--- config.mk ---
export PLATFORM = asap7
export DESIGN_NAME = pipe_stall_ctrl
export DESIGN_NICKNAME = d
export VERILOG_FILES = /design/src/rtl/pipe_stall_ctrl_pkg.sv /design/src/rtl/pipe_stall_ctrl_hazard_detect.sv /design/src/rtl/pipe_stall_ctrl.sv
export SDC_FILE = /design/constraint.sdc
export NUM_CORES = 1
export LEC_CHECK = 0
export ABC_AREA = 1
export BUFFER_PORTS_ARGS = -buffer_cell BUFx2_ASAP7_75t_R
export CELL_PAD_IN_SITES_DETAIL_PLACEMENT = 0
export CELL_PAD_IN_SITES_GLOBAL_PLACEMENT = 1
export CORE_MARGIN = 1.5
export CORE_UTILIZATION = 47
export CORNER = TC
export DETAILED_ROUTE_END_ITERATION = 8
export GPL_ROUTABILITY_DRIVEN = 0
export MAX_ROUTING_LAYER = M5
export PLACE_DENSITY = 0.94
export SLEW_MARGIN = 20
export SYNTH_ARGS = -nofsm -noshare
export SYNTH_HDL_FRONTEND = slang
export SYNTH_HIERARCHICAL = 1
export SYNTH_MINIMUM_KEEP_SIZE = 0
export SYNTH_SLANG_ARGS = --single-unit
--- constraint.sdc ---
# times in ps, capacitances in fF
create_clock -name clk -period 570 [get_ports clk]
set_clock_uncertainty 5 [all_clocks]
set_input_delay 85.5 -clock clk [delete_from_list [all_inputs] [get_ports clk]]
set_output_delay 85.5 -clock clk [all_outputs]
set_load 2 [all_outputs]
--- src/rtl/pipe_stall_ctrl_pkg.sv ---
// Shared pipeline-control types: sequencer states, the zero-register index and the
// enable/flush pairs each pipeline register can be driven with.
package pipe_stall_ctrl_pkg;

    typedef enum logic [0:0] {
        ST_RUN   = 1'b0,
        ST_MWAIT = 1'b1
    } state_t;

    localparam logic [4:0] REG_ZERO = 5'd0;

    // Enable/flush pair for one pipeline register; a set flush loads the NOP/bubble.
    typedef struct packed {
        logic en;
        logic flush;
    } reg_ctl_t;

    localparam reg_ctl_t REG_ADVANCE = '{en: 1'b1, flush: 1'b0};
    localparam reg_ctl_t REG_HOLD    = '{en: 1'b0, flush: 1'b0};
    localparam reg_ctl_t REG_SQUASH  = '{en: 1'b1, flush: 1'b1};
    localparam reg_ctl_t REG_RESET   = '{en: 1'b0, flush: 1'b1};

endpackage

--- src/rtl/pipe_stall_ctrl_hazard_detect.sv ---
// Load-use hazard compare: the load in EX writes a register the instruction in ID reads.
module pipe_stall_ctrl_hazard_detect
    import pipe_stall_ctrl_pkg::*;
(
    input  logic       ID_EX_MemRead,
    input  logic [4:0] ID_EX_rt,
    input  logic [4:0] IF_ID_rs,
    input  logic [4:0] IF_ID_rt,
    input  logic       IF_ID_use_rt,
    output logic       load_use_stall
);

    logic rs_match;
    logic rt_match;

    assign rs_match = (ID_EX_rt == IF_ID_rs);
    assign rt_match = IF_ID_use_rt && (ID_EX_rt == IF_ID_rt);

    // Writes to the zero register are discarded, so they never create a dependency.
    assign load_use_stall = ID_EX_MemRead && (ID_EX_rt != REG_ZERO) && (rs_match || rt_match);

endmodule

--- src/rtl/pipe_stall_ctrl.sv ---
// Central stall/flush sequencer: memory-wait freeze, branch squash and load-use stall
// for the IF_ID / ID_EX / EX_MEM / MEM_WB pipeline registers.
module pipe_stall_ctrl
    import pipe_stall_ctrl_pkg::*;
#(
    parameter int MEM_TIMEOUT = 16,
    parameter int CNT_W       = 32
) (
    input  logic             clk,
    input  logic             rst,
    input  logic [4:0]       IF_ID_rs,
    input  logic [4:0]       IF_ID_rt,
    input  logic             IF_ID_use_rt,
    input  logic             ID_EX_MemRead,
    input  logic [4:0]       ID_EX_rt,
    input  logic             EX_branch_taken,
    input  logic             EX_MEM_MemAcc,
    input  logic             dmem_ready,
    output logic             dmem_req,
    output logic             PC_en,
    output logic             IF_ID_en,
    output logic             IF_ID_flush,
    output logic             ID_EX_en,
    output logic             ID_EX_flush,
    output logic             EX_MEM_en,
    output logic             MEM_WB_en,
    output logic             MEM_WB_bubble,
    output logic             mem_err,
    output logic [CNT_W-1:0] stall_cycles
);

    localparam int WAIT_W = $clog2(MEM_TIMEOUT + 1);
    localparam logic [WAIT_W-1:0] WAIT_LIMIT = WAIT_W'(MEM_TIMEOUT);

    state_t            state;
    state_t            state_nxt;
    logic [WAIT_W-1:0] wait_cnt;
    logic [WAIT_W-1:0] wait_cnt_nxt;
    logic              timeout;
    logic              mem_stall;
    logic              load_use_stall;
    reg_ctl_t          if_id_ctl;
    reg_ctl_t          id_ex_ctl;

    pipe_stall_ctrl_hazard_detect u_hazard_detect (
        .ID_EX_MemRead  (ID_EX_MemRead),
        .ID_EX_rt       (ID_EX_rt),
        .IF_ID_rs       (IF_ID_rs),
        .IF_ID_rt       (IF_ID_rt),
        .IF_ID_use_rt   (IF_ID_use_rt),
        .load_use_stall (load_use_stall)
    );

    always_comb begin
        // NOTE: every output of this block gets a default first, so no path can infer a latch.
        state_nxt     = state;
        wait_cnt_nxt  = wait_cnt;
        timeout       = 1'b0;
        mem_stall     = 1'b0;
        dmem_req      = EX_MEM_MemAcc;
        PC_en         = 1'b1;
        if_id_ctl     = REG_ADVANCE;
        id_ex_ctl     = REG_ADVANCE;
        EX_MEM_en     = 1'b1;
        MEM_WB_en     = 1'b1;
        MEM_WB_bubble = 1'b0;

        case (state)
            ST_RUN: begin
                if (EX_MEM_MemAcc && !dmem_ready) begin
                    mem_stall    = 1'b1;
                    state_nxt    = ST_MWAIT;
                    wait_cnt_nxt = WAIT_W'(1);
                end
            end
            ST_MWAIT: begin
                dmem_req = 1'b1;
                if (dmem_ready) begin
                    state_nxt    = ST_RUN;
                    wait_cnt_nxt = '0;
                end else if (wait_cnt == WAIT_LIMIT) begin
                    // Forced release: MEM_WB captures whatever the bus holds.
                    timeout      = 1'b1;
                    state_nxt    = ST_RUN;
                    wait_cnt_nxt = '0;
                end else begin
                    mem_stall    = 1'b1;
                    wait_cnt_nxt = wait_cnt + WAIT_W'(1);
                end
            end
        endcase

        // A branch or hazard seen during the wait is still in EX/ID at release and is handled then.
        if (mem_stall) begin
            PC_en         = 1'b0;
            if_id_ctl     = REG_HOLD;
            id_ex_ctl     = REG_HOLD;
            EX_MEM_en     = 1'b0;
            MEM_WB_bubble = 1'b1;
        end else if (EX_branch_taken) begin
            if_id_ctl = REG_SQUASH;
            id_ex_ctl = REG_SQUASH;
        end else if (load_use_stall) begin
            PC_en     = 1'b0;
            if_id_ctl = REG_HOLD;
            id_ex_ctl = REG_SQUASH;
        end

        // Reset drops dmem_req immediately; an access in flight is abandoned.
        if (rst) begin
            state_nxt     = ST_RUN;
            wait_cnt_nxt  = '0;
            timeout       = 1'b0;
            dmem_req      = 1'b0;
            PC_en         = 1'b0;
            if_id_ctl     = REG_RESET;
            id_ex_ctl     = REG_RESET;
            EX_MEM_en     = 1'b0;
            MEM_WB_en     = 1'b0;
            MEM_WB_bubble = 1'b1;
        end
    end

    assign IF_ID_en    = if_id_ctl.en;
    assign IF_ID_flush = if_id_ctl.flush;
    assign ID_EX_en    = id_ex_ctl.en;
    assign ID_EX_flush = id_ex_ctl.flush;

    always_ff @(posedge clk) begin
        // NOTE: state is updated with non-blocking assignments so every register samples pre-edge values.
        if (rst) begin
            state        <= ST_RUN;
            wait_cnt     <= '0;
            mem_err      <= 1'b0;
            stall_cycles <= '0;
        end else begin
            state    <= state_nxt;
            wait_cnt <= wait_cnt_nxt;
            if (timeout) begin
                mem_err <= 1'b1;
            end
            if (!PC_en && (stall_cycles != '1)) begin
                stall_cycles <= stall_cycles + CNT_W'(1);
            end
        end
    end

endmodule

==> metrics.yaml, run 1 <==
status:
  outcome: "complete, no violations"
clock_tree:
  postCtsSetupBuffers: 0
  h-tree-depth: 2
  cts_tree: "built"
  cts.sinks: 39
  ctsResizeCount: 0
  cts_buffers: 5
  cts_root_buffer: "BUFx2"
  insertion_delay_ps: 56
  clk_path_buf_depth: 2
  path_clk_slew_ps: 42
  holdBufCountCts: 0
setup_path:
  cp_slowest_cell: "NOR2x2"
  cp_max_fo: 20
  path_cells: "BUFx2 > XOR2x2 > NOR2x1 > NAND3x1 > AOI21x1 > INVx1 > NOR2x1 > NOR2x2 > BUFx2"
  worstPathRequired_ps: 480
  cpPeakStageDelay_ps: 64
  crit_arrival_ps: 344
  criticalPathCategory: "primary input to output pin"
  worstSetupStartpointType: "primary input"
  end_kind: "output pin"
drt:
  drc_errors: 0
  dr.pass1.iters: 2
  vias_per_cell: 6.04
  antenna_left: 0
  wl_per_cell_um: 1.65
  drt_iter0_drc: 46
  finalWirelength_um: 822
  vias: 3008
sta:
  timing.final.crit_share: 0.762
  setup_viol: 0
  tns_ps: 0
  max-slew-margin-rel: 0.561
  tightest_slew_ps: 140
  timing.fmax_ghz: 2.30
  final_hold_viol_count: 0
  fin_crit_ps: 434
  final-max-slew-violation-count: 0
  rsz0062_at_grt: "false"
cells_and_area:
  final_cells: 498
  final_area_um2: 49.8
  drive_gt1_frac: 0.288
  n_antenna_cell: 0
  nets: 451
  area_delta_synth_final_pct: 16.7
  final_util: 0.571
global_routing:
  grt_usage: 0.0861
  grt_max_degree: 35
  first_global_vias: 3012
  grt_pass1_wl_mm: 1.33
  grt_overflow: 0
power:
  p_total_w: 0.000192
  peakVddDrop_v: 0.00134
  p_leak_nw: 42.7
  power_density_nw_per_um2: 3850
synthesis:
  avgSynthCellArea_um2: 0.116
  yosysSeqAreaShare: 0.267
  synthTopCellsByArea: "DFFHQNx1 27%, NOR2x1 16%, NAND2x1 8.6%"
  synth_cells: 368
  synth-main-ff-cell: "DFFHQNx1"
  synth_top_area_frac: 0.267
  synth_fp_nets: 390
  ys_seq_elements: 39
  synthArstFlopShare: 0
  yosysWarnings: 33
  synth_area_um2: 42.7
  synth_area_leader_cell: "DFFHQNx1"
  yosysUniqueCellTypes: 29
placement:
  dp_hpwl_um: 673
  port-buffer-count: 63
  dp_cells: 490
  placed_cell_area_um2: 48.4
floorplanning:
  chipHeight_um: 12.5
  start_util: 0.489
  core_region_area_um2: 87.2
  ios: 64
  die-area_um2: 157
  die_w_um: 12.5
  std_cell_rows: 34
run:
  max-cap-violations: 0
worst_hold_path:
  hp-class: "flop to flop"
[state kept, by name (all words and copies together) (netlist names)]
register,count
wait_cnt,5
mem_err,1
stall_cycles,32
state,1
[critical path, delay by kind of cell]
family	cells	cell delay, ps
AO/OA/AOI/OAI	1	15
AND/OR/NAND/NOR	4	129
XOR/XNOR	1	34
buffers and inverters	3	72
[routing by layer]
layer	wire length, um	vias to the layer above	global-route usage	share of wire
M1	-	1269	-	-
M2	325	1576	0.140	0.40
M3	396	130	0.136	0.48
M4	67	33	0.0257	0.082
M5	33	0	0.0184	0.040
M6	0	0	-	0
M7	0	-	-	0
[metrics by stage]
step	setup WS, ps	hold slack, ps
2_1_floorplan	177	46.5
3_3_place_gp	120	48.2
3_5_place_dp	111	48.5
4_1_cts	136	47.2
5_1_grt	124	50.2
6_report	136	46.6
[worst paths after layout]
path,from,endpoint,slack [ps],cells past startpoint
hold / removal,stall_cycles[29]$_SDFFE_PP0P_,stall_cycles[29]$_SDFFE_PP0P_,47,1
setup / recovery,ID_EX_rt[0],PC_en,136,9
setup reg to reg,state$_SDFF_PP0_,stall_cycles[4]$_SDFFE_PP0P_,185,8
hold reg to reg,stall_cycles[29]$_SDFFE_PP0P_,stall_cycles[29]$_SDFFE_PP0P_,47,1
[Yosys cell counts (4+ instances only)]
library cell,n
AND2x2,8
AND3x1,12
AO21x1,20
AOI21x1,31
BUFx2,6
DFFHQNx1,39
INVx1,48
INVx2,8
NAND2x1,42
NAND3x1,14
NOR2x1,77
NOR2x2,4
NOR3x1,4
OA21x2,10
OAI21x1,13
XOR2x2,14
[report_power, final]
part,total (W),internal [W],switching (W)
Sequential,0.0000829,0.0000815,0.00000140
Combinational,0.0000275,0.0000117,0.0000158
Clock,0.0000812,0.0000509,0.0000303
Total,0.000192,0.000144,0.0000474
[area by class of cell]
class	instances	area, um^2
clock buffer	8	1.44
fill	489	37.4
inverter	57	2.64
multi-input combinational	261	27.6
sequential	39	11.4
tap	68	1.98
timing repair buffer	65	4.77
[cell usage in the layout, fill, tap and decap left out, types with 2 or more instances in the layout]
master / n
OA21x2: 10
AND2x2: 8
OR3x1: 2
NOR2x2: 4
AO21x1: 20
NOR2x1: 77
NAND3x1: 14
AOI21x1: 31
NAND2x1: 42
INVx2: 8
INVx1: 48
BUFx3: 2
BUFx24: 2
NAND2x2: 2
BUFx2: 68
DFFHQNx1: 39
OAI21x1: 13
OR4x1: 2
XOR2x2: 14
NOR3x1: 4
AND3x1: 12
[kinds of logic after synthesis]
kind of cell | after synthesis | synth area share
AOI/OAI and AO/OA | 74 | 0.185
xor gates and xnor gates | 16 | 0.0605
buffers and inverters | 68 | 0.0865
DFF | 39 | 0.267
and+or+nand+nor | 171 | 0.401
(Power assumes the default switching activity.)
==> inputs of run 2 (changes only) <==
CORE_UTILIZATION = 43   (was 47)
PLACE_DENSITY = 0.88   (was 0.94)
clock period = 430 ps   (was 570 ps; I/O delays follow)
==> run 2 against run 1 <==
Effect of this change:
- flip-flop and latch count stayed put
- wire length is 0.61% lower
- register-to-register slack worse by 120 ps
- non-clock buffer count is 2 higher
- die area is 7.0% higher
- core utilization is 5.6 points lower
- highest routed layer unchanged
- final cell count is 1.2% higher
- critical endpoint is now IF_ID_en
==> metrics.yaml, run 2 (same netlist as run 1, synthesis figures left out) <==
floorplanning:
  ios: 64  # unchanged
  std_cell_rows: 36  # +5.9%
  start_util: 0.442  # -0.0472
  die-area_um2: 168  # +7.0%
  chipHeight_um: 13.0  # +3.5%
  die_w_um: 13.0  # +3.5%
  core_region_area_um2: 96.6  # +11%
drt:
  dr.pass1.iters: 2  # unchanged
  finalWirelength_um: 817  # -0.61%
  m3_length_um: 375  # -5.3%
  vias_per_cell: 5.88  # -2.6%
  wl_m2_um: 336  # +3.4%
  routed-wl-m4_um: 73  # +9.0%
  drt_iter0_drc: 23  # -50%
  wl_per_cell_um: 1.62  # -1.8%
  vias: 2966  # -1.4%
  drc_errors: 0  # unchanged
  antenna_left: 0  # unchanged
sta:
  max-slew-margin-rel: 0.554  # -0.00661
  tightest_slew_ps: 143  # +2.12 ps
  fin_crit_ps: 390
  tns_ps: 0  # unchanged
  timing.final.ws_setup_ps: 40.3  # -95.2 ps
  final-max-slew-violation-count: 0  # unchanged
  fin_hold_ws_ps: 44.1  # -2.51 ps
  rsz0062_at_grt: "false"
  final_hold_viol_count: 0  # unchanged
  setup_viol: 0  # unchanged
  timing.final.crit_share: 0.906
  timing.fmax_ghz: 2.57
setup_path:
  end_kind: "output pin"
  worstSetupStartpointType: "flop"
  criticalPathCategory: "flop to output pin"
  cp_max_fo: 14  # -30%
  cp_slowest_cell: "DFFHQNx1"
  cpPeakStageDelay_ps: 77  # +13 ps
  crit_arrival_ps: 320  # -24 ps
  reg2reg_from: "stall_cycles[0]$_SDFFE_PP0P_"
  r2r_slack_ps: 64  # -121 ps
  reg2reg_depth: 8  # unchanged
  crit_family: "simple AND/OR/NAND/NOR gates"
  worstPathRequired_ps: 361  # -119 ps
  timing.rr.end: "stall_cycles[23]$_SDFFE_PP0P_"
  crit_buf_inv: 1  # -2
  path_cells: "NOR2x1 > OAI21x1 > NAND3x2 > NOR2x2 > BUFx2"
cells_and_area:
  n_antenna_cell: 0  # unchanged
  final_cells: 504  # +1.2%
  layout_commonest_cell: "NOR2x1"
  nets: 453  # +0.44%
  largest_registers: "stall_cycles: 32 flops, wait_cnt: 5 flops"
  drive_gt1_frac: 0.292  # +0.00329
  top_register: "stall_cycles"
  layout_common_cells: "77 x NOR2x1, 68 x BUFx2, 48 x INVx1, 42 x NAND2x1, 39 x DFFHQNx1"
  largest_register_ffs: 32  # unchanged
  area_delta_synth_final_pct: 16.5
clock_tree:
  clk_path_buf_depth: 2  # unchanged
  cts_buffers: 5  # unchanged
  h-tree-depth: 2  # unchanged
  ctsResizeCount: 0  # unchanged
  cts.sinks: 39  # unchanged
  cts_tree: "built"
  path_clk_slew_ps: 39  # -3 ps
  insertion_delay_ps: 55  # about the same
  postCtsSetupBuffers: 0  # unchanged
  cts_root_buffer: "BUFx2"
  holdBufCountCts: 0  # unchanged
power:
  p_leak_nw: 42.3  # -1.0%
  p_clk_frac: 0.357  # -0.067
  power_density_nw_per_um2: 4590  # +19%
  combPwrFrac: 0.162  # +0.019
  p_int_w: 0.000167  # +16%
  p_seq_frac: 0.482  # +0.049
  peakVddDrop_v: 0.00150  # +12%
  p_sw_frac: 0.268  # +0.0202
  p_sw_w: 0.0000611  # +29%
global_routing:
  grt_max_degree: 35  # unchanged
  grt_overflow: 0  # unchanged
  first_global_vias: 2960  # -1.7%
  grt_usage: 0.0814  # -0.00471
  grt_pass1_wl_mm: 1.35  # +2.0%
status:
  outcome: "complete, no violations"
placement:
  dp_hpwl_um: 679  # +0.92%
  port-buffer-count: 63  # unchanged
  dp_cells: 496  # +1.2%
  dp_slack_ps: 42.3  # -68.8 ps
worst_hold_path:
  worstHoldPathCells: 4  # +3
  hp-class: "primary input to flop"
  hold_path_end: "wait_cnt[1]$_SDFFE_PP0P_"
  min-delay-start: "dmem_ready"
run:
  max-cap-violations: 0  # unchanged
==> run 2: through the flow <==
stage                     power (W)   util  cell area (um^2)
after floorplan            0.000143      -              42.7
after global placement     0.000152  0.504              48.7
after detailed placement   0.000152  0.504              48.7
after CTS                  0.000230  0.514              49.7
after global routing       0.000235  0.514              49.7
final                      0.000228  0.514              49.7
==> run 2: how the worst max path moves through the flow <==
stage | startpoint | end | cells past startpoint | slack, ps
global route | state$_SDFF_PP0_ | IF_ID_en | 5 | 19
finish | state$_SDFF_PP0_ | IF_ID_en | 5 | 40
detailed placement | ID_EX_rt[3] | stall_cycles[4]$_SDFFE_PP0P_ | 12 | 42
global placement | ID_EX_rt[3] | stall_cycles[28]$_SDFFE_PP0P_ | 12 | 49
CTS | state$_SDFF_PP0_ | IF_ID_en | 5 | 35
floorplan | IF_ID_rt[0] | PC_en | 9 | 79
==> run 2: power by group through the flow <==
stage               sequential (W)   clock, W  combinational (W)
global placement          0.000115          0          0.0000370
global route              0.000110  0.0000859          0.0000389
finish                    0.000110  0.0000814          0.0000369
detailed placement        0.000115          0          0.0000373
floorplan                 0.000115          0          0.0000286
CTS                       0.000110  0.0000825          0.0000374
==> run 2: final cells by class <==
class,instances,area [um^2]
Fill cell,555,46.9
Multi-Input combinational cell,261,27.6
Sequential cell,39,11.4
Timing Repair Buffer,67,4.94
Inverter,57,2.64
Tap cell,72,2.10
Clock buffer,8,1.04
==> run 2: worst reg2reg max path: stages, from the launching register on <==
cell and delay, ps:
DFFHQNx1 75, NOR2x2 29, NAND2x2 24, NOR2x2 26, NAND2x2 31, NOR3x2 36
INVx3 57, AOI21x1 55, NOR2x1 14
==> run 2: layer usage <==
metal / track usage / vias up / part of all wire
M7: - / - / 0
M6: - / 0 / 0
M5: 0.0184 / 0 / 0.039
M4: 0.0248 / 31 / 0.089
M3: 0.125 / 127 / 0.46
M2: 0.137 / 1536 / 0.41
M1: - / 1272 / -
==> inputs of run 3 (changes only) <==
CORE_ASPECT_RATIO = 0.9   (was unset)
==> run 3 against run 2 <==
Effect of this change:
- global-route usage is essentially flat
- clock power down 21%
- sequential share of layout area rose by 0.22 points
- register-to-register slack better by 3 ps
- highest routed layer unchanged
- core utilization shrank 0.28 points
- critical path type unchanged
- flip-flop and latch count unchanged
==> metrics.yaml, run 3 (same netlist as run 1, synthesis figures left out) <==
status:
  outcome: "complete, no violations"
clock_tree:
  ctsResizeCount: 0  # unchanged
  cts_root_buffer: "BUFx2"
  path_clk_slew_ps: 40  # about the same
  cts_buffers: 5  # unchanged
  clk_path_buf_depth: 2  # unchanged
  insertion_delay_ps: 55  # about the same
  cts.sinks: 39  # unchanged
  postCtsSetupBuffers: 0  # unchanged
  cts_tree: "built"
  h-tree-depth: 2  # unchanged
  holdBufCountCts: 0  # unchanged
sta:
  max-slew-margin-rel: 0.575  # +0.0202
  timing.final.ws_setup_ps: 59.6  # +19.3 ps
  setup_viol: 0  # unchanged
  timing.fmax_ghz: 2.70  # +5.2%
  tns_ps: 0  # unchanged
  tightest_slew_ps: 136  # -6.47 ps
  rsz0062_at_grt: "false"
  fin_hold_ws_ps: 41.7  # -2.30 ps
  timing.final.crit_share: 0.861  # -0.0448
  final-max-slew-violation-count: 0  # unchanged
  fin_crit_ps: 370  # -19.3 ps
  final_hold_viol_count: 0  # unchanged
setup_path:
  crit_arrival_ps: 301  # -19 ps
  worstPathRequired_ps: 361  # about the same
  cp_max_fo: 10  # -4
  end_kind: "output pin"
  criticalPathCategory: "flop to output pin"
  worstSetupStartpointType: "flop"
placement:
  dp_slack_ps: 41.5  # -0.820 ps
  port-buffer-count: 63  # unchanged
  dp_cells: 491  # -1.0%
  dp_hpwl_um: 696  # +2.4%
global_routing:
  grt_most_used_layer: "M2"
  grtUsagem3: 0.123  # -0.00202
  grt_use_m4: 0.0259  # +0.00115
  grt_overflow: 0  # unchanged
  use_m2: 0.143  # +0.00640
  first_global_vias: 3020  # +2.0%
  grt_pass1_wl_mm: 1.38  # +1.8%
  grt_usage: 0.0817  # +0.000311
  grt_max_degree: 35  # unchanged
cells_and_area:
  largest_registers: "stall_cycles: 32 flops, wait_cnt: 5 flops"
  largest_register_ffs: 32  # unchanged
  layout_common_cells: "77 x NOR2x1, 68 x BUFx2, 48 x INVx1, 42 x NAND2x1, 39 x DFFHQNx1"
  area_delta_synth_final_pct: 15.3
  drive_gt1_frac: 0.290  # -0.00164
  n_antenna_cell: 0  # unchanged
  regArea_um2: 11.4  # unchanged
  final_cells: 499  # -0.99%
  nets: 452  # -0.22%
  fill_cells: 554  # -0.18%
  layout_commonest_cell: "NOR2x1"
  top_register: "stall_cycles"
  multi_input_area_um2: 27.6  # unchanged
drt:
  vias_per_cell: 6.00  # +2.0%
  antenna_left: 0  # unchanged
  finalWirelength_um: 838  # +2.6%
  m3_length_um: 377  # +0.53%
  drc_errors: 0  # unchanged
  routed-wl-m4_um: 78  # +6.8%
  dr.pass1.iters: 4  # +2
  vias: 2995  # +0.98%
  wl_m2_um: 354  # +5.4%
  drt_iter0_drc: 22  # -4.3%
  wl_per_cell_um: 1.68  # +3.6%
worst_hold_path:
  hp-class: "primary input to flop"
power:
  power_density_nw_per_um2: 4290  # -6.6%
  p_leak_nw: 41.6  # -1.6%
  peakVddDrop_v: 0.00209  # +39%
  p_total_w: 0.000211  # -7.5%
floorplanning:
  chipHeight_um: 12.4  # -3.9%
  die-area_um2: 168  # about the same
  die_w_um: 13.5  # +4.2%
  start_util: 0.444  # +0.00187
  core_region_area_um2: 96.2  # -0.42%
  ios: 64  # unchanged
  std_cell_rows: 34  # -5.6%
run:
  max-cap-violations: 0  # unchanged
## run 3: per-layer routing
layer,share of wire,vias to the layer above
M2,0.42,1547
M4,0.093,34
M5,0.033,0
M3,0.45,144
M6,0,0
M1,-,1270
M7,0,-
## run 3: cell type report
class,instances,area share
well taps,68,0.0403
clock inverters,1,0.00148
multi-input cells,261,0.561
flip-flops and latches,39,0.231
repair buffers,66,0.0987
inverters,57,0.0536
clock buffers,7,0.0139
## run 3: worst paths after layout
kind / from / depth (start not counted) / slack [ps] / endpoint
setup / recovery: state$_SDFF_PP0_ / 5 / 60 / IF_ID_en
hold / removal: dmem_ready / 4 / 42 / wait_cnt[1]$_SDFFE_PP0P_
setup reg to reg: stall_cycles[0]$_SDFFE_PP0P_ / 8 / 67 / stall_cycles[25]$_SDFFE_PP0P_
hold reg to reg: stall_cycles[29]$_SDFFE_PP0P_ / 1 / 46 / stall_cycles[29]$_SDFFE_PP0P_
## run 3: where the power goes
| group | switching (W) | internal, W |
|---|---|---|
| Combinational | 0.0000211 | 0.0000157 |
| Sequential | 0.00000184 | 0.000108 |
| Clock | 0.0000376 | 0.0000268 |
## run 3: critical path, cell delays in order (launching register included)
cell,delay [ps]
DFFHQNx1,76
NOR2x1,24
OAI21x1,28
NAND3x2,39
NOR2x2,38
BUFx2,37
## run 3: metrics by stage
step                utilization  area (um^2)
floorplan                     -         42.7
global placement          0.504         48.4
detailed placement        0.504         48.4
CTS                       0.512         49.2
global route              0.512         49.2
finish                    0.512         49.2
